`src/rtl/dvs_evt_gen.sv`:
```
// Emulated DVS event source: walks {chan, y, x, pol} and emits one keyed event per period.
// Optional drop counter (tick lost while an event is pending) when DVS_EVT_GEN_DROP_CNT_EN is defined.
module dvs_evt_gen #(
   parameter int NCH      = 2,
   parameter int XBITS    = 8,
   parameter int YBITS    = 8,
   parameter int PERIOD_W = 16,
   parameter int CBITS    = (NCH > 1) ? $clog2(NCH) : 1
) (
   input  logic                clk,
   input  logic                reset,
   input  logic                enable_in,
   input  logic [PERIOD_W-1:0] period_in,
   input  logic [31:0]         key_base_in,
   output logic [31:0]         evt_data_out,
   output logic                evt_vld_out,
   input  logic                evt_rdy_in,
   output logic [CBITS-1:0]    evt_chan_out,
`ifdef DVS_EVT_GEN_DROP_CNT_EN
   output logic [15:0]         drop_cnt_out,
`endif
   output logic [31:0]         evt_cnt_out
);

   localparam int                  PBITS   = 1 + XBITS + YBITS + CBITS;
   localparam logic [CBITS-1:0]    CH_LAST = CBITS'(NCH - 1);
   localparam logic [CBITS-1:0]    CH_ONE  = CBITS'(1'b1);
   localparam logic [XBITS-1:0]    X_ONE   = XBITS'(1'b1);
   localparam logic [YBITS-1:0]    Y_ONE   = YBITS'(1'b1);
   localparam logic [PERIOD_W-1:0] P_ONE   = PERIOD_W'(1'b1);
   localparam logic [PERIOD_W-1:0] P_ZERO  = {PERIOD_W{1'b0}};
`ifdef DVS_EVT_GEN_DROP_CNT_EN
   localparam bit CNT_IN_SEND = 1'b1;
`else
   localparam bit CNT_IN_SEND = 1'b0;
`endif

   generate
      if (PBITS > 32) begin : g_key_width_check
         $error("dvs_evt_gen: 1 + XBITS + YBITS + CBITS must not exceed 32");
      end
      if ((NCH < 1) || (NCH > 16)) begin : g_nch_check
         $error("dvs_evt_gen: NCH must be in 1..16");
      end
   endgenerate

   typedef enum logic [1:0] {
      S_IDLE = 2'd0,
      S_WAIT = 2'd1,
      S_SEND = 2'd2
   } state_t;

   state_t              r_state;
   state_t              w_next;
   logic [PERIOD_W-1:0] r_period_cnt;
   logic [PERIOD_W-1:0] w_limit_m1;
   logic                w_cnt_run;
   logic                w_tick;
   logic                w_hs;
   logic                w_capture;
   logic [CBITS-1:0]    r_chan;
   logic [XBITS-1:0]    r_x;
   logic [YBITS-1:0]    r_y;
   logic                r_pol;
   logic [PBITS-1:0]    w_pos;
   logic [31:0]         r_data;
   logic [CBITS-1:0]    r_chan_out;
   logic [31:0]         r_evt_cnt;
`ifdef DVS_EVT_GEN_DROP_CNT_EN
   logic [15:0]         r_drop_cnt;
`endif

   // Period 0 behaves as 1; >= lets a shortened period tick at once.
   always_comb begin
      w_limit_m1 = (period_in == P_ZERO) ? P_ZERO : (period_in - P_ONE);
      w_cnt_run  = (r_state == S_WAIT) || (CNT_IN_SEND && (r_state == S_SEND));
      w_tick     = w_cnt_run && (r_period_cnt >= w_limit_m1);
      w_hs       = (r_state == S_SEND) && evt_rdy_in;
      w_capture  = (r_state == S_WAIT) && (w_next == S_SEND);
      w_pos      = {r_chan, r_y, r_x, r_pol};
   end

   always_ff @(posedge clk or posedge reset) begin
      if (reset) begin
         r_state <= S_IDLE;
      end else begin
         r_state <= w_next;
      end
   end

   always_comb begin
      w_next = r_state;
      case (r_state)
         S_IDLE: begin
            if (enable_in) w_next = S_WAIT;
            else           w_next = S_IDLE;
         end
         S_WAIT: begin
            if (!enable_in)  w_next = S_IDLE;
            else if (w_tick) w_next = S_SEND;
            else             w_next = S_WAIT;
         end
         S_SEND: begin
            if (w_hs) w_next = enable_in ? S_WAIT : S_IDLE;
            else      w_next = S_SEND;
         end
         default: w_next = S_IDLE;
      endcase
   end

   always_ff @(posedge clk or posedge reset) begin
      if (reset) begin
         r_period_cnt <= P_ZERO;
      end else if (w_next == S_IDLE) begin
         r_period_cnt <= P_ZERO;
      end else if (w_cnt_run) begin
         r_period_cnt <= w_tick ? P_ZERO : (r_period_cnt + P_ONE);
      end else begin
         r_period_cnt <= r_period_cnt;
      end
   end

   // Odometer-style advance: chan, then x, then y, then polarity.
   always_ff @(posedge clk or posedge reset) begin
      if (reset) begin
         r_chan <= {CBITS{1'b0}};
         r_x    <= {XBITS{1'b0}};
         r_y    <= {YBITS{1'b0}};
         r_pol  <= 1'b0;
      end else if (w_hs) begin
         if (r_chan == CH_LAST) begin
            r_chan <= {CBITS{1'b0}};
            r_x    <= r_x + X_ONE;
            if (&r_x) begin
               r_y <= r_y + Y_ONE;
               if (&r_y) r_pol <= ~r_pol;
            end
         end else begin
            r_chan <= r_chan + CH_ONE;
         end
      end
   end

   always_ff @(posedge clk or posedge reset) begin
      if (reset) begin
         r_data     <= 32'd0;
         r_chan_out <= {CBITS{1'b0}};
         r_evt_cnt  <= 32'd0;
      end else begin
         if (w_capture) begin
            r_data     <= key_base_in | 32'(w_pos);
            r_chan_out <= r_chan;
         end
         if (w_hs) r_evt_cnt <= r_evt_cnt + 32'd1;
      end
   end

`ifdef DVS_EVT_GEN_DROP_CNT_EN
   always_ff @(posedge clk or posedge reset) begin
      if (reset) begin
         r_drop_cnt <= 16'd0;
      end else if ((r_state == S_SEND) && w_tick && (r_drop_cnt != 16'hFFFF)) begin
         r_drop_cnt <= r_drop_cnt + 16'd1;
      end
   end
`endif

   always_comb begin
      evt_vld_out  = (r_state == S_SEND);
      evt_data_out = r_data;
      evt_chan_out = r_chan_out;
      evt_cnt_out  = r_evt_cnt;
`ifdef DVS_EVT_GEN_DROP_CNT_EN
      drop_cnt_out = r_drop_cnt;
`endif
   end

endmodule

```
`config.mk`:
```
export PLATFORM = asap7
export DESIGN_NAME = dvs_evt_gen
export DESIGN_NICKNAME = d
export VERILOG_FILES = /design/src/rtl/dvs_evt_gen.sv
export SDC_FILE = /design/constraint.sdc
export NUM_CORES = 1
export LEC_CHECK = 0
export BUFFER_PORTS_ARGS = -buffer_cell BUFx2_ASAP7_75t_R
export CAP_MARGIN = 30
export CORE_ASPECT_RATIO = 0.8
export CORE_UTILIZATION = 35
export CORNER = TC
export DETAILED_ROUTE_END_ITERATION = 10
export GPL_ROUTABILITY_DRIVEN = 0
export PLACE_DENSITY_LB_ADDON = 0.3
export SYNTH_ARGS = -nofsm -noshare
export SYNTH_HDL_FRONTEND = slang
export SYNTH_SLANG_ARGS = --single-unit
```
`constraint.sdc`:
```
# times in ps, capacitances in fF
create_clock -name clk -period 500 [get_ports clk]
set_clock_uncertainty 5 [all_clocks]
set_input_delay 0 -clock clk [delete_from_list [all_inputs] [get_ports clk]]
set_output_delay 0 -clock clk [all_outputs]
set_load 0.5 [all_outputs]
```
# --- After elaboration in Yosys (flattened, before gate mapping) ---
# Cells that the tools add are included.
classes:
  n_addsub: 6
  magnitude_cmp: 1
  n_eq_ne: 3
  mux: 10
  n_bitwise: 2
  n_reduce_logical: 10
op_table:
  columns: ["cell", "n"]
  rows:
  - ["$mux W16", 4]
  - ["$add A32 B1 Y32 const B", 1]
  - ["$or A32 B18 Y32", 1]
  - ["$reduce_and A18 Y1", 1]
  - ["$add A16 B1 Y16 const B", 1]
  - ["$add A8 B1 Y8 const B", 2]
  - ["$ge A16 B16 Y1", 1]
  - ["$logic_not A16 Y1", 1]
  - ["$sub A16 B1 Y16 const B", 1]
  - ["$reduce_and A10 Y1", 1]
  - ["$mux W2", 3]
  - ["$pmux W2 S3", 1]
  - ["$eq A2 B2 Y1 const B", 2]
  - ["$logic_not A2 Y1", 2]
  - ["$logic_and A1 B1 Y1", 3]
  - ["$eq A2 B1 Y1 const B", 1]
  - ["$mux W1", 2]
  - ["$reduce_and A2 Y1", 1]
  - ["$reduce_bool A2 Y1", 1]
  - ["$add A1 B1 Y1 const B", 1]
  - ["$not A1 Y1", 1]
totals:
  ff_bits: 101
  in_bits: 52
  out_inout_bits: 66
  wordCells: 41

# --- Logic depth before layout (Yosys ltp) ---
# Gate-level depths: netlist of run 1.
logic_depth:
  ltp_word: 9
  mapped_depth: 13
  ltp_nobuf: 9

# --- Worst setup path after synthesis of run 1 ---
# Ideal clock, no wire load.
synth_timing:
  path_type: "reg2reg"
  startpoint: "register r_state[0]"
  endpoint: "register r_evt_cnt[31], in the netlist evt_cnt_out[31]"
  setup_time_ps: 24.1
  arrival_ps: 487.5
  required_ps: 470.9
  slack_ps: -16.5
  stages_incl_launch_ff: 10
  n_path_buf: 0
  period_less_slack_ps: 516.5
  path_cell_list: "DFFASRHQNx1 INVx2 OR5x1 OR5x1 OR4x1 OR4x1 OR2x2 OR5x1 OR5x1 XNOR2x1"
synth_between:
  elab_chain_len: 2
synth_rtl:
  columns: ["element", "line", "text"]
  rows:
  - ["start: declaration", "53", "state_t r_state;"]
  - ["start signal: assignment", "87", "r_state <= w_next;"]
  - ["$eq A2 B2 Y1", "78", "w_hs = (r_state == S_SEND) && evt_rdy_in;"]
  - ["$logic_and A1 B1 Y1", "78", null]
  - ["end signal: assignment", "154", "if (w_hs) r_evt_cnt <= r_evt_cnt + 32'd1;"]
  - ["end: declaration", "68", "logic [31:0] r_evt_cnt;"]
# Every way passes these cells.
# A chain may end at the register's enable or synchronous reset.

# --- Worst setup path after layout of run 1 ---
layout_timing:
  startpoint: "register r_state[0]"
  endpoint: "register r_pol"
layout_between:
  elab_chain_len: 3
layout_rtl:
  columns: ["element", "line", "text"]
  rows:
  - ["$eq A2 B2 Y1", "78", null]
  - ["$logic_and A1 B1 Y1", "78", null]
  - ["$reduce_and A18 Y1 (no source line)", null, null]
  - ["end signal: assignment", "136", "if (&r_y) r_pol <= ~r_pol;"]
  - ["end: declaration", "64", "logic r_pol;"]
# Every way passes these cells.

==> results by group, run 1 <==
Run status
  – Outcome: finished clean

Logic synthesis
  – Synth top area cells: DFFASRHQNx1 (45%), XNOR2x2 (7.0%), INVx1 (5.8%), OA211x2 (4.8%), AOI21x1 (4.7%)
  – Yosys cell types: 33
  – Ys flop type: DFFASRHQNx1
  – Avg Inst Size Synth: 0.1435 um^2
  – Synth top area share: 45.31%
  – Post-synthesis register bit count: 101
  – Synth async-reset ratio: 100.0%
  – Biggest area consumer among synthesized cells: DFFASRHQNx1
  – Synthesized area: 84.51 um^2
  – Most common cell in the synthesized netlist: INVx1
  – Mapped Cells: 589
  – Synth top cells by count: INVx1 (113), DFFASRHQNx1 (101), XNOR2x2 (37), OA211x2 (35), AOI21x1 (34)
  – Ys Warns: 1
  – Seq/Total Area, Yosys: 45.31%

Routing
  – WL M4: 157 um
  – Max layer used: M5
  – Via count: 6371
  – DRT Pass-1 Iters: 4
  – Wl on M2: 725 um
  – Remaining DRCs: 0
  – Avg WL per Cell: 1.740 um
  – M3 WL: 809 um
  – 1st-iter DRT viols: 178
  – DRT antenna net count: 0
  – Routed WL: 1.747 mm
  – Mean number of vias per cell: 6.346

Clocking
  – Hold_buf cts: 87
  – # H-tree levels: 3
  – CTS tree: done
  – Post-CTS Repair Setup Buffers: 0
  – Post-CTS sizing: 0
  – Total CTS buffers: 9
  – Root buffer cell: BUFx4
  – Clk buf depth: 2
  – Clock sink count: 101
  – Worst skew pair latency: 67 ps
  – Worst-path clk slew: 28 ps

Floorplanning
  – Chip height: 15.90 um
  – Row cnt: 51
  – Core area: 238.7 um^2
  – Die width: 19.37 um
  – Number of I/O pins: 118
  – Starting Density: 35.40%
  – Die area: 308.0 um^2

Placed design
  – Port buffer count: 117
  – Post-DP HPWL: 1.252 mm
  – Worst Setup Slack post-DPL: 24.20 ps
  – Instance area at placement: 99.84 um^2

Power and ir drop
  – Leakage power: 82.94 nW
  – Reg power frac: 47.3%
  – Logic gate share of total power: 16.5%
  – Internal power: 0.2976 mW
  – Pwr/cell area: 3818 mW/mm^2
  – Switching share of power: 28.26%
  – Clock power frac: 36.1%
  – P_sw: 0.1173 mW
  – Max VDD drop: 0.001966 V

Job
  – Max cap viols: 0

STA
  – Final Max Slew Viols: 0
  – Slew margin rel.: 60.77%
  – Worst-Margin Slew: 125.5 ps
  – Min cycle time layout: 480.9 ps
  – Final worst slack: 19.07 ps
  – Setup Viol. Count Final: 0
  – Final Hold Vio Count: 0
  – Max Clock Freq: 2.079 GHz
  – Unrepaired setup endpoints after global routing: false
  – Fin crit share: 96.19%
  – Min Hold Slack: 6.942 ps

Critical path
  – CP arrival: 526 ps
  – Crit. End Element: register
  – R2R depth: 9
  – Worst-path maximum fanout: 6
  – Critical path class: reg -> reg
  – Crit path required time: 545 ps
  – CP Launch Type: register

Layout
  – Cell area after layout: 108.7 um^2
  – ANT cells: 0
  – Core Util, Final: 45.53%
  – Layout Nets: 949
  – Share of cells above drive strength 1: 43.46%
  – Area grow syn2layout: 28.61%

Global route
  – Tot GR Track Use: 7.060%
  – Largest net degree at the start of global routing: 65
  – Grt total ovfl: 0
  – Global-route wire length before repair: 2.808 mm
  – Vias in the first global route: 5846

Min path
  – HP Class: in -> reg
  – Worst Hold Depth: 7
through the flow:
stage / cells / total power [mW] / TNS [ps]
3_3_place_gp: 898 / 0.2583 / 0
6_report: 1004 / 0.4149 / 0
5_1_grt: 1004 / 0.4298 / 0
4_1_cts: 1001 / 0.4176 / 0
2_1_floorplan: 689 / 0.2416 / -8.875
3_5_place_dp: 898 / 0.2587 / 0
metal layers:
layer  track usage [%]  vias to the layer above
M1                   -                     2470
M2               16.88                     3529
M3               13.48                      310
M4               2.558                       62
M5               1.725                        0
M6                   0                        0
M7                   0                        -
sequential cells by signal (all words and copies together) (netlist names):
signal        flops
r_state           2
r_x               8
evt_chan_out      1
r_pol             1
r_y               8
evt_cnt_out      32
r_chan            1
evt_data_out     32
r_period_cnt     16
power groups by stage:
stage / clock network, mW / logic, mW / registers [mW]
after floorplan: 0 / 0.0392 / 0.202
after global placement: 0 / 0.0559 / 0.202
after detailed placement: 0 / 0.0562 / 0.202
after CTS: 0.153 / 0.0676 / 0.197
after global routing: 0.160 / 0.0729 / 0.197
final: 0.150 / 0.0687 / 0.196
final timing paths:
| kind | from | endpoint | slack [ps] |
|---|---|---|---|
| max | r_state[0] | r_pol | 19 |
| min | evt_rdy_in | r_state[1] | 7 |
| max reg2reg | r_state[0] | r_pol | 19 |
| min reg2reg | evt_data_out[2] | evt_data_out[2] | 51 |
| max in group asynchronous | reset | evt_data_out[8] | 374 |
| min in group asynchronous | reset | evt_cnt_out[14] | 13 |
area by class of cell:
cell class,instances,area (um^2)
tap,102,2.974
inverter,114,5.030
multi-input combinational,348,39.18
fill,1271,130.0
sequential,101,38.29
timing repair buffer,222,16.77
clock inverter,1,0.1021
clock buffer,15,1.925
tie,101,4.418
layout by cell type (no fill, tap or decap), types with 13 or more instances in the layout:
master / n
OR4x1: 20
BUFx2: 207
OR3x1: 33
AND2x2: 32
BUFx3: 13
AO21x1: 19
OA211x2: 35
XOR2x2: 17
TIEHIx1: 101
NOR2x1: 17
OAI21x1: 19
INVx1: 112
DFFASRHQNx1: 101
XNOR2x2: 37
AND3x1: 17
AOI21x1: 34
logic make-up (layout without fill, tap and decap cells):
kind of cell | after synthesis | after routing | synth area share, %
compound gates | 131 | 131 | 17.81
xor+xnor | 55 | 55 | 10.46
fa+ha+maj | 2 | 2 | 0.3106
buf+inv | 139 | 352 | 8.282
flops | 101 | 101 | 45.31
other cells | 1 | 101 | 0.05176
simple gates | 160 | 160 | 17.79
critical path, cell delays in order (launching register included):
cell and delay [ps]:
DFFASRHQNx1 67, INVx2 19, OR5x1 57, OR5x1 65
OR3x1 45, OR3x1 46, OR4x1 53, OR3x1 40
OR3x1 33, XOR2x2 34
Power figures use the tool's default switching activity.
==> run 2, diff against run 1 <==
--- a/config.mk
+++ b/config.mk
@@ -10,6 +10,7 @@
 export CORE_ASPECT_RATIO = 0.8
 export CORE_UTILIZATION = 35
 export CORNER = TC
+export CTS_BUF_LIST = BUFx16f_ASAP7_75t_R
 export DETAILED_ROUTE_END_ITERATION = 10
 export GPL_ROUTABILITY_DRIVEN = 0
 export PLACE_DENSITY_LB_ADDON = 0.3
==> run 2 against run 1 <==
Against the previous run: final cell count is 6.7% lower; clock power increased by 47%; power up 15%; routed wire length decreased by 3.7%; cell area fell by 3.3%; sequential power is essentially flat; largest cell class unchanged; utilization down 1.5 points; combinational power fell by 13%; non-clock buffer count down 67; highest routed layer unchanged.
==> results by group, run 2 (synthesis gave the netlist of run 1 again) <==
Routing
  – Routed WL: 1.682 mm (-3.7%)
  – 1st-iter DRT viols: 164 (-7.9%)
  – Avg WL per Cell: 1.795 um (+3.2%)
  – Via count: 6004 (-5.8%)
  – Remaining DRCs: 0 (unchanged)
  – DRT Pass-1 Iters: 3 (-1)
  – Mean number of vias per cell: 6.408 (+0.98%)
  – DRT antenna net count: 0 (unchanged)

Layout
  – Commonest cells after routing, fill and taps aside: BUFx2 (139), INVx1 (113), DFFASRHQNx1 (101), TIEHIx1 (101), XNOR2x2 (37)
  – Fin cells: 937 (-6.7%)
  – Commonest non-fill, non-tap cell in the layout: BUFx2
  – Cell area after layout: 105.1 um^2 (-3.3%)
  – Layout Nets: 882 (-7.1%)
  – Area grow syn2layout: 24.36%
  – FILL cells: 1268 (-0.24%)
  – ANT cells: 0 (unchanged)
  – Share of cells above drive strength 1: 38.80% (-4.7 points)

STA
  – Final Max Slew Viols: 0 (unchanged)
  – Worst-Margin Slew: 124.1 ps (-1.408 ps)
  – Max Clock Freq: 2.086 GHz (+0.34%)
  – Final Hold Vio Count: 0 (unchanged)
  – Min cycle time layout: 479.3 ps (-1.642 ps)
  – Slew margin rel.: 61.21% (+0.44 points)
  – Unrepaired setup endpoints after global routing: false
  – Setup Viol. Count Final: 0 (unchanged)
  – Fin crit share: 95.86% (-0.33 points)

Clocking
  – Worst-path clk slew: 13 ps (-16 ps)
  – Root buffer cell: BUFx16f
  – Worst skew pair latency: 48 ps (-18 ps)
  – Total CTS buffers: 9 (unchanged)
  – # H-tree levels: 3 (unchanged)
  – Clock sink count: 101 (unchanged)
  – CTS tree: done
  – Clk buf depth: 2 (unchanged)
  – Post-CTS Repair Setup Buffers: 0 (unchanged)

Floorplanning
  – Chip height: 15.90 um (unchanged)
  – Starting Density: 35.40% (unchanged)
  – Number of I/O pins: 118 (unchanged)
  – Die width: 19.37 um (unchanged)
  – Core area: 238.7 um^2 (unchanged)
  – Row cnt: 51 (unchanged)
  – Die area: 308.0 um^2 (unchanged)

Critical path
  – Critical path class: reg -> reg
  – Most Frequent Cell on Critical Path: OR3x1
  – Worst path cell trace: INVx2, OR5x1, OR5x1, OR3x1, OR3x1, OR4x1, OR3x1, OR3x1, XOR2x2
  – CP arrival: 503 ps (-23 ps)
  – Worst-path maximum fanout: 6 (unchanged)
  – Crit. End Element: register
  – Crit-path slowest cell: OR5x1
  – CP Launch Type: register
  – Slowest stage delay, CP: 65 ps (about the same)
  – Crit path required time: 524 ps (-21 ps)

Power and ir drop
  – Max VDD drop: 0.002250 V (+14%)
  – Leakage power: 80.72 nW (-2.7%)
  – Pwr/cell area: 4555 mW/mm^2 (+19%)

Placed design
  – Post-Place Cells: 898 (unchanged)
  – Port buffer count: 117 (unchanged)
  – Post-DP HPWL: 1.252 mm (unchanged)
  – Instance area at placement: 99.84 um^2 (unchanged)

Job
  – Max cap viols: 0 (unchanged)

Global route
  – Largest net degree at the start of global routing: 65 (unchanged)
  – Tot GR Track Use: 6.822% (-0.24 points)
  – Vias in the first global route: 5522 (-5.5%)
  – Global-route wire length before repair: 2.692 mm (-4.1%)
  – Grt total ovfl: 0 (unchanged)

Run status
  – Outcome: finished clean

Min path
  – HP Class: in -> reg
==> run 2: area by class of cell <==
cell class	count	area (um^2)	area share (%)
Inverter	114	5.030	4.786
Clock inverter	7	0.4374	0.4162
Timing Repair Buffer	155	11.88	11.31
Tie cell	101	4.418	4.204
Tap cell	102	2.974	2.830
Sequential cell	101	38.29	36.43
Multi-Input combinational cell	348	39.18	37.28
Clock buffer	9	2.887	2.747
==> run 2: path summary, 6_finish.rpt <==
check,from,slack (ps),to,depth (start not counted)
worst max-delay path,r_state[0],21,r_pol,9
worst min-delay path,key_base_in[9],2,evt_data_out[9],5
worst max register to register,r_state[0],21,r_pol,9
worst min register to register,evt_data_out[2],52,evt_data_out[2],1
max in group asynchronous,reset,338,evt_chan_out,7
min in group asynchronous,reset,15,evt_cnt_out[10],5
==> run 2: power by group <==
group          switching [mW]  total [mW]  internal [mW]
Clock                  0.0926       0.220          0.127
Sequential            0.00732       0.199          0.192
Combinational          0.0302      0.0598         0.0295
==> run 2: layer usage <==
metal	share of wire [%]	global-route usage [%]	up-vias	wire length [um]
M2	42	16.37	3315	702
M7	0	0	-	0
M6	0	0	0	0
M1	-	-	2335	-
M4	9.6	2.688	63	161
M3	45	12.72	291	761
M5	3.4	1.780	0	57
==> run 2: through the flow <==
stage	TNS (ps)	setup slack [ps]	hold slack [ps]	total power [mW]	util [%]
floorplan	-8.875	-8.875	-3.374	0.2416	-
global placement	0	28.42	19.42	0.2583	41.83
detailed placement	0	24.20	18.84	0.2587	41.83
CTS	0	19.47	0.09066	0.4820	43.83
global route	0	6.150	1.596	0.4938	44.03
finish	0	20.71	2.290	0.4787	44.03
==> run 2: repair_timing <==
action	4_1_cts	5_1_grt
gates resized for setup	0	0
hold buffers	20	2
endpoints found under the hold margin	79	29
==> run 2: critical path: cells and delay by family, from the launching register on <==
kind,cells,cell delay (ps)
buffers and inverters,1,19
AND/OR/NAND/NOR,7,339
XOR/XNOR,1,34
flip-flops,1,62
==> run 3, diff against run 2 <==
--- a/config.mk
+++ b/config.mk
@@ -7,6 +7,8 @@
 export LEC_CHECK = 0
 export BUFFER_PORTS_ARGS = -buffer_cell BUFx2_ASAP7_75t_R
 export CAP_MARGIN = 30
+export CELL_PAD_IN_SITES_DETAIL_PLACEMENT = 1
+export CELL_PAD_IN_SITES_GLOBAL_PLACEMENT = 1
 export CORE_ASPECT_RATIO = 0.8
 export CORE_UTILIZATION = 35
 export CORNER = TC
==> run 3 against run 2 <==
Against the previous run: cell area down 0.24%; largest power group unchanged; final cell count fell by 0.21%; sequential share of layout area rose by 0.086 points; power grew 0.17%; die area unchanged; flip-flop and latch count unchanged; sequential power barely moved; utilization decreased by 0.10 points; critical endpoint unchanged; hold slack about the same; first-iteration DRC count down 8.5%; highest routed layer unchanged.
==> results by group, run 3 (synthesis gave the netlist of run 1 again) <==
Routing
  – Wl on M2: 753 um (+7.3%)
  – Avg WL per Cell: 1.966 um (+9.5%)
  – DRT antenna net count: 0 (unchanged)
  – DRT Pass-1 Iters: 4 (+1)
  – Routed WL: 1.838 mm (+9.3%)
  – Max layer used: M5
  – M3 WL: 875 um (+15%)
  – 1st-iter DRT viols: 150 (-8.5%)
  – Mean number of vias per cell: 6.571 (+2.6%)
  – WL M4: 141 um (-12%)
  – Via count: 6144 (+2.3%)
  – Remaining DRCs: 0 (unchanged)

Clocking
  – Worst-path clk slew: 12 ps (about the same)
  – CTS tree: done
  – Clock sink count: 101 (unchanged)
  – Total CTS buffers: 9 (unchanged)
  – Worst skew pair latency: 49 ps (about the same)
  – Clk buf depth: 2 (unchanged)
  – Post-CTS sizing: 0 (unchanged)
  – # H-tree levels: 3 (unchanged)
  – Root buffer cell: BUFx16f

Placed design
  – Port buffer count: 117 (unchanged)
  – Instance area at placement: 99.93 um^2 (about the same)
  – Post-DP HPWL: 1.377 mm (+10%)
  – Worst Setup Slack post-DPL: 23.45 ps (-0.7409 ps)

Layout
  – Commonest cells after routing, fill and taps aside: BUFx2 (139), INVx1 (115), DFFASRHQNx1 (101), TIEHIx1 (101), XNOR2x2 (37)
  – Layout Nets: 880 (-0.23%)
  – FILL cells: 1519 (+20%)
  – Area grow syn2layout: 24.07%
  – Share of cells above drive strength 1: 38.42% (-0.39 points)
  – Commonest non-fill, non-tap cell in the layout: BUFx2
  – ANT cells: 0 (unchanged)
  – Cell area after layout: 104.8 um^2 (-0.24%)
  – Core Util, Final: 43.93% (-0.10 points)

Critical path
  – Crit. End Element: register
  – Worst reg2reg path startpoint: r_state[0]
  – CP Launch Type: register
  – Reg2reg end: r_pol
  – CP endpoint: r_pol
  – R2R depth: 9 (unchanged)
  – Worst-path maximum fanout: 6 (unchanged)
  – Critical path class: reg -> reg
  – R2r setup slk: 20 ps (about the same)
  – Worst Setup SP: r_state[0]
  – CP arrival: 504 ps (about the same)
  – Crit path required time: 524 ps (about the same)

Floorplanning
  – Core area: 238.7 um^2 (unchanged)
  – Number of I/O pins: 118 (unchanged)
  – Starting Density: 35.40% (unchanged)
  – Chip height: 15.90 um (unchanged)
  – Die width: 19.37 um (unchanged)
  – Row cnt: 51 (unchanged)
  – Die area: 308.0 um^2 (unchanged)

STA
  – Slew margin rel.: 58.31% (-2.9 points)
  – Max Clock Freq: 2.082 GHz (-0.19%)
  – Fin crit share: 96.04% (+0.19 points)
  – Worst-Margin Slew: 133.4 ps (+9.280 ps)
  – Setup Viol. Count Final: 0 (unchanged)
  – Min cycle time layout: 480.2 ps (+0.9306 ps)
  – Final worst slack: 19.78 ps (-0.9306 ps)
  – Unrepaired setup endpoints after global routing: false
  – Final Hold Vio Count: 0 (unchanged)
  – Final Max Slew Viols: 0 (unchanged)

Power and ir drop
  – Reg power frac: 41.5% (about the same)
  – Switching share of power: 27.35% (+0.16 points)
  – P_sw: 0.1312 mW (+0.76%)
  – Internal power: 0.3484 mW (about the same)
  – Pwr/cell area: 4574 mW/mm^2 (+0.41%)
  – Logic gate share of total power: 12.6% (about the same)
  – Clock power frac: 45.9% (about the same)
  – Leakage power: 80.18 nW (-0.67%)
  – Max VDD drop: 0.002343 V (+4.1%)

Global route
  – Vias in the first global route: 5986 (+8.4%)
  – Largest net degree at the start of global routing: 42 (-35%)
  – Grt total ovfl: 0 (unchanged)
  – Tot GR Track Use: 7.320% (+0.50 points)
  – Global-route wire length before repair: 2.894 mm (+7.5%)

Job
  – Max cap viols: 0 (unchanged)

Run status
  – Outcome: finished clean

Min path
  – HP Class: in -> reg
run 3: worst min-delay path by stage:
stage / from / endpoint / cells past startpoint
CTS: key_base_in[20] / evt_data_out[20] / 5
floorplan: enable_in / r_state[0] / 1
finish: key_base_in[25] / evt_data_out[25] / 5
detailed placement: enable_in / r_state[0] / 2
global placement: enable_in / r_state[0] / 2
global route: key_base_in[25] / evt_data_out[25] / 5
run 3: power groups by stage:
stage / registers, mW / logic, mW / clock network, mW
finish: 0.199 / 0.0605 / 0.220
global route: 0.199 / 0.0642 / 0.231
CTS: 0.199 / 0.0606 / 0.224
detailed placement: 0.202 / 0.0575 / 0
global placement: 0.202 / 0.0559 / 0
floorplan: 0.202 / 0.0392 / 0
run 3: worst max-delay path, stage by stage, from the launching register on:
cell and delay, ps:
DFFASRHQNx1 62, INVx2 19, OR5x1 57, OR5x1 65, OR3x1 46, OR3x1 47, OR4x1 52, OR3x1 40
OR3x1 33, XOR2x2 34
run 3: final cells by class:
type	count	area, um^2	share of cell area (%)
tie	101	4.418	4.214
timing repair buffer	153	11.65	11.11
tap	102	2.974	2.837
clock buffer	9	2.887	2.753
clock inverter	7	0.4228	0.4033
multi-input combinational	348	39.18	37.37
sequential	101	38.29	36.52
inverter	114	5.030	4.798
run 3: metrics by stage:
stage	hold WS, ps	instances	total power [mW]	TNS (ps)
3_3_place_gp	19.66	896	0.2582	0
3_5_place_dp	22.97	897	0.2600	0
2_1_floorplan	-3.374	689	0.2416	-8.875
6_report	2.332	935	0.4796	0
5_1_grt	1.745	935	0.4947	0
4_1_cts	0.5504	935	0.4840	0
run 3: metal layers:
layer / vias to the layer above / global-route usage [%]
M1: 2330 / -
M2: 3478 / 17.05
M3: 265 / 14.50
M4: 71 / 2.235
M5: 0 / 2.038
M6: 0 / 0
M7: - / 0
run 3: what timing repair did:
action | 4_1_cts | 5_1_grt
setup buffers | 0 | 0
hold buffers | 22 | 0
endpoints found under the hold margin | 56 | 0
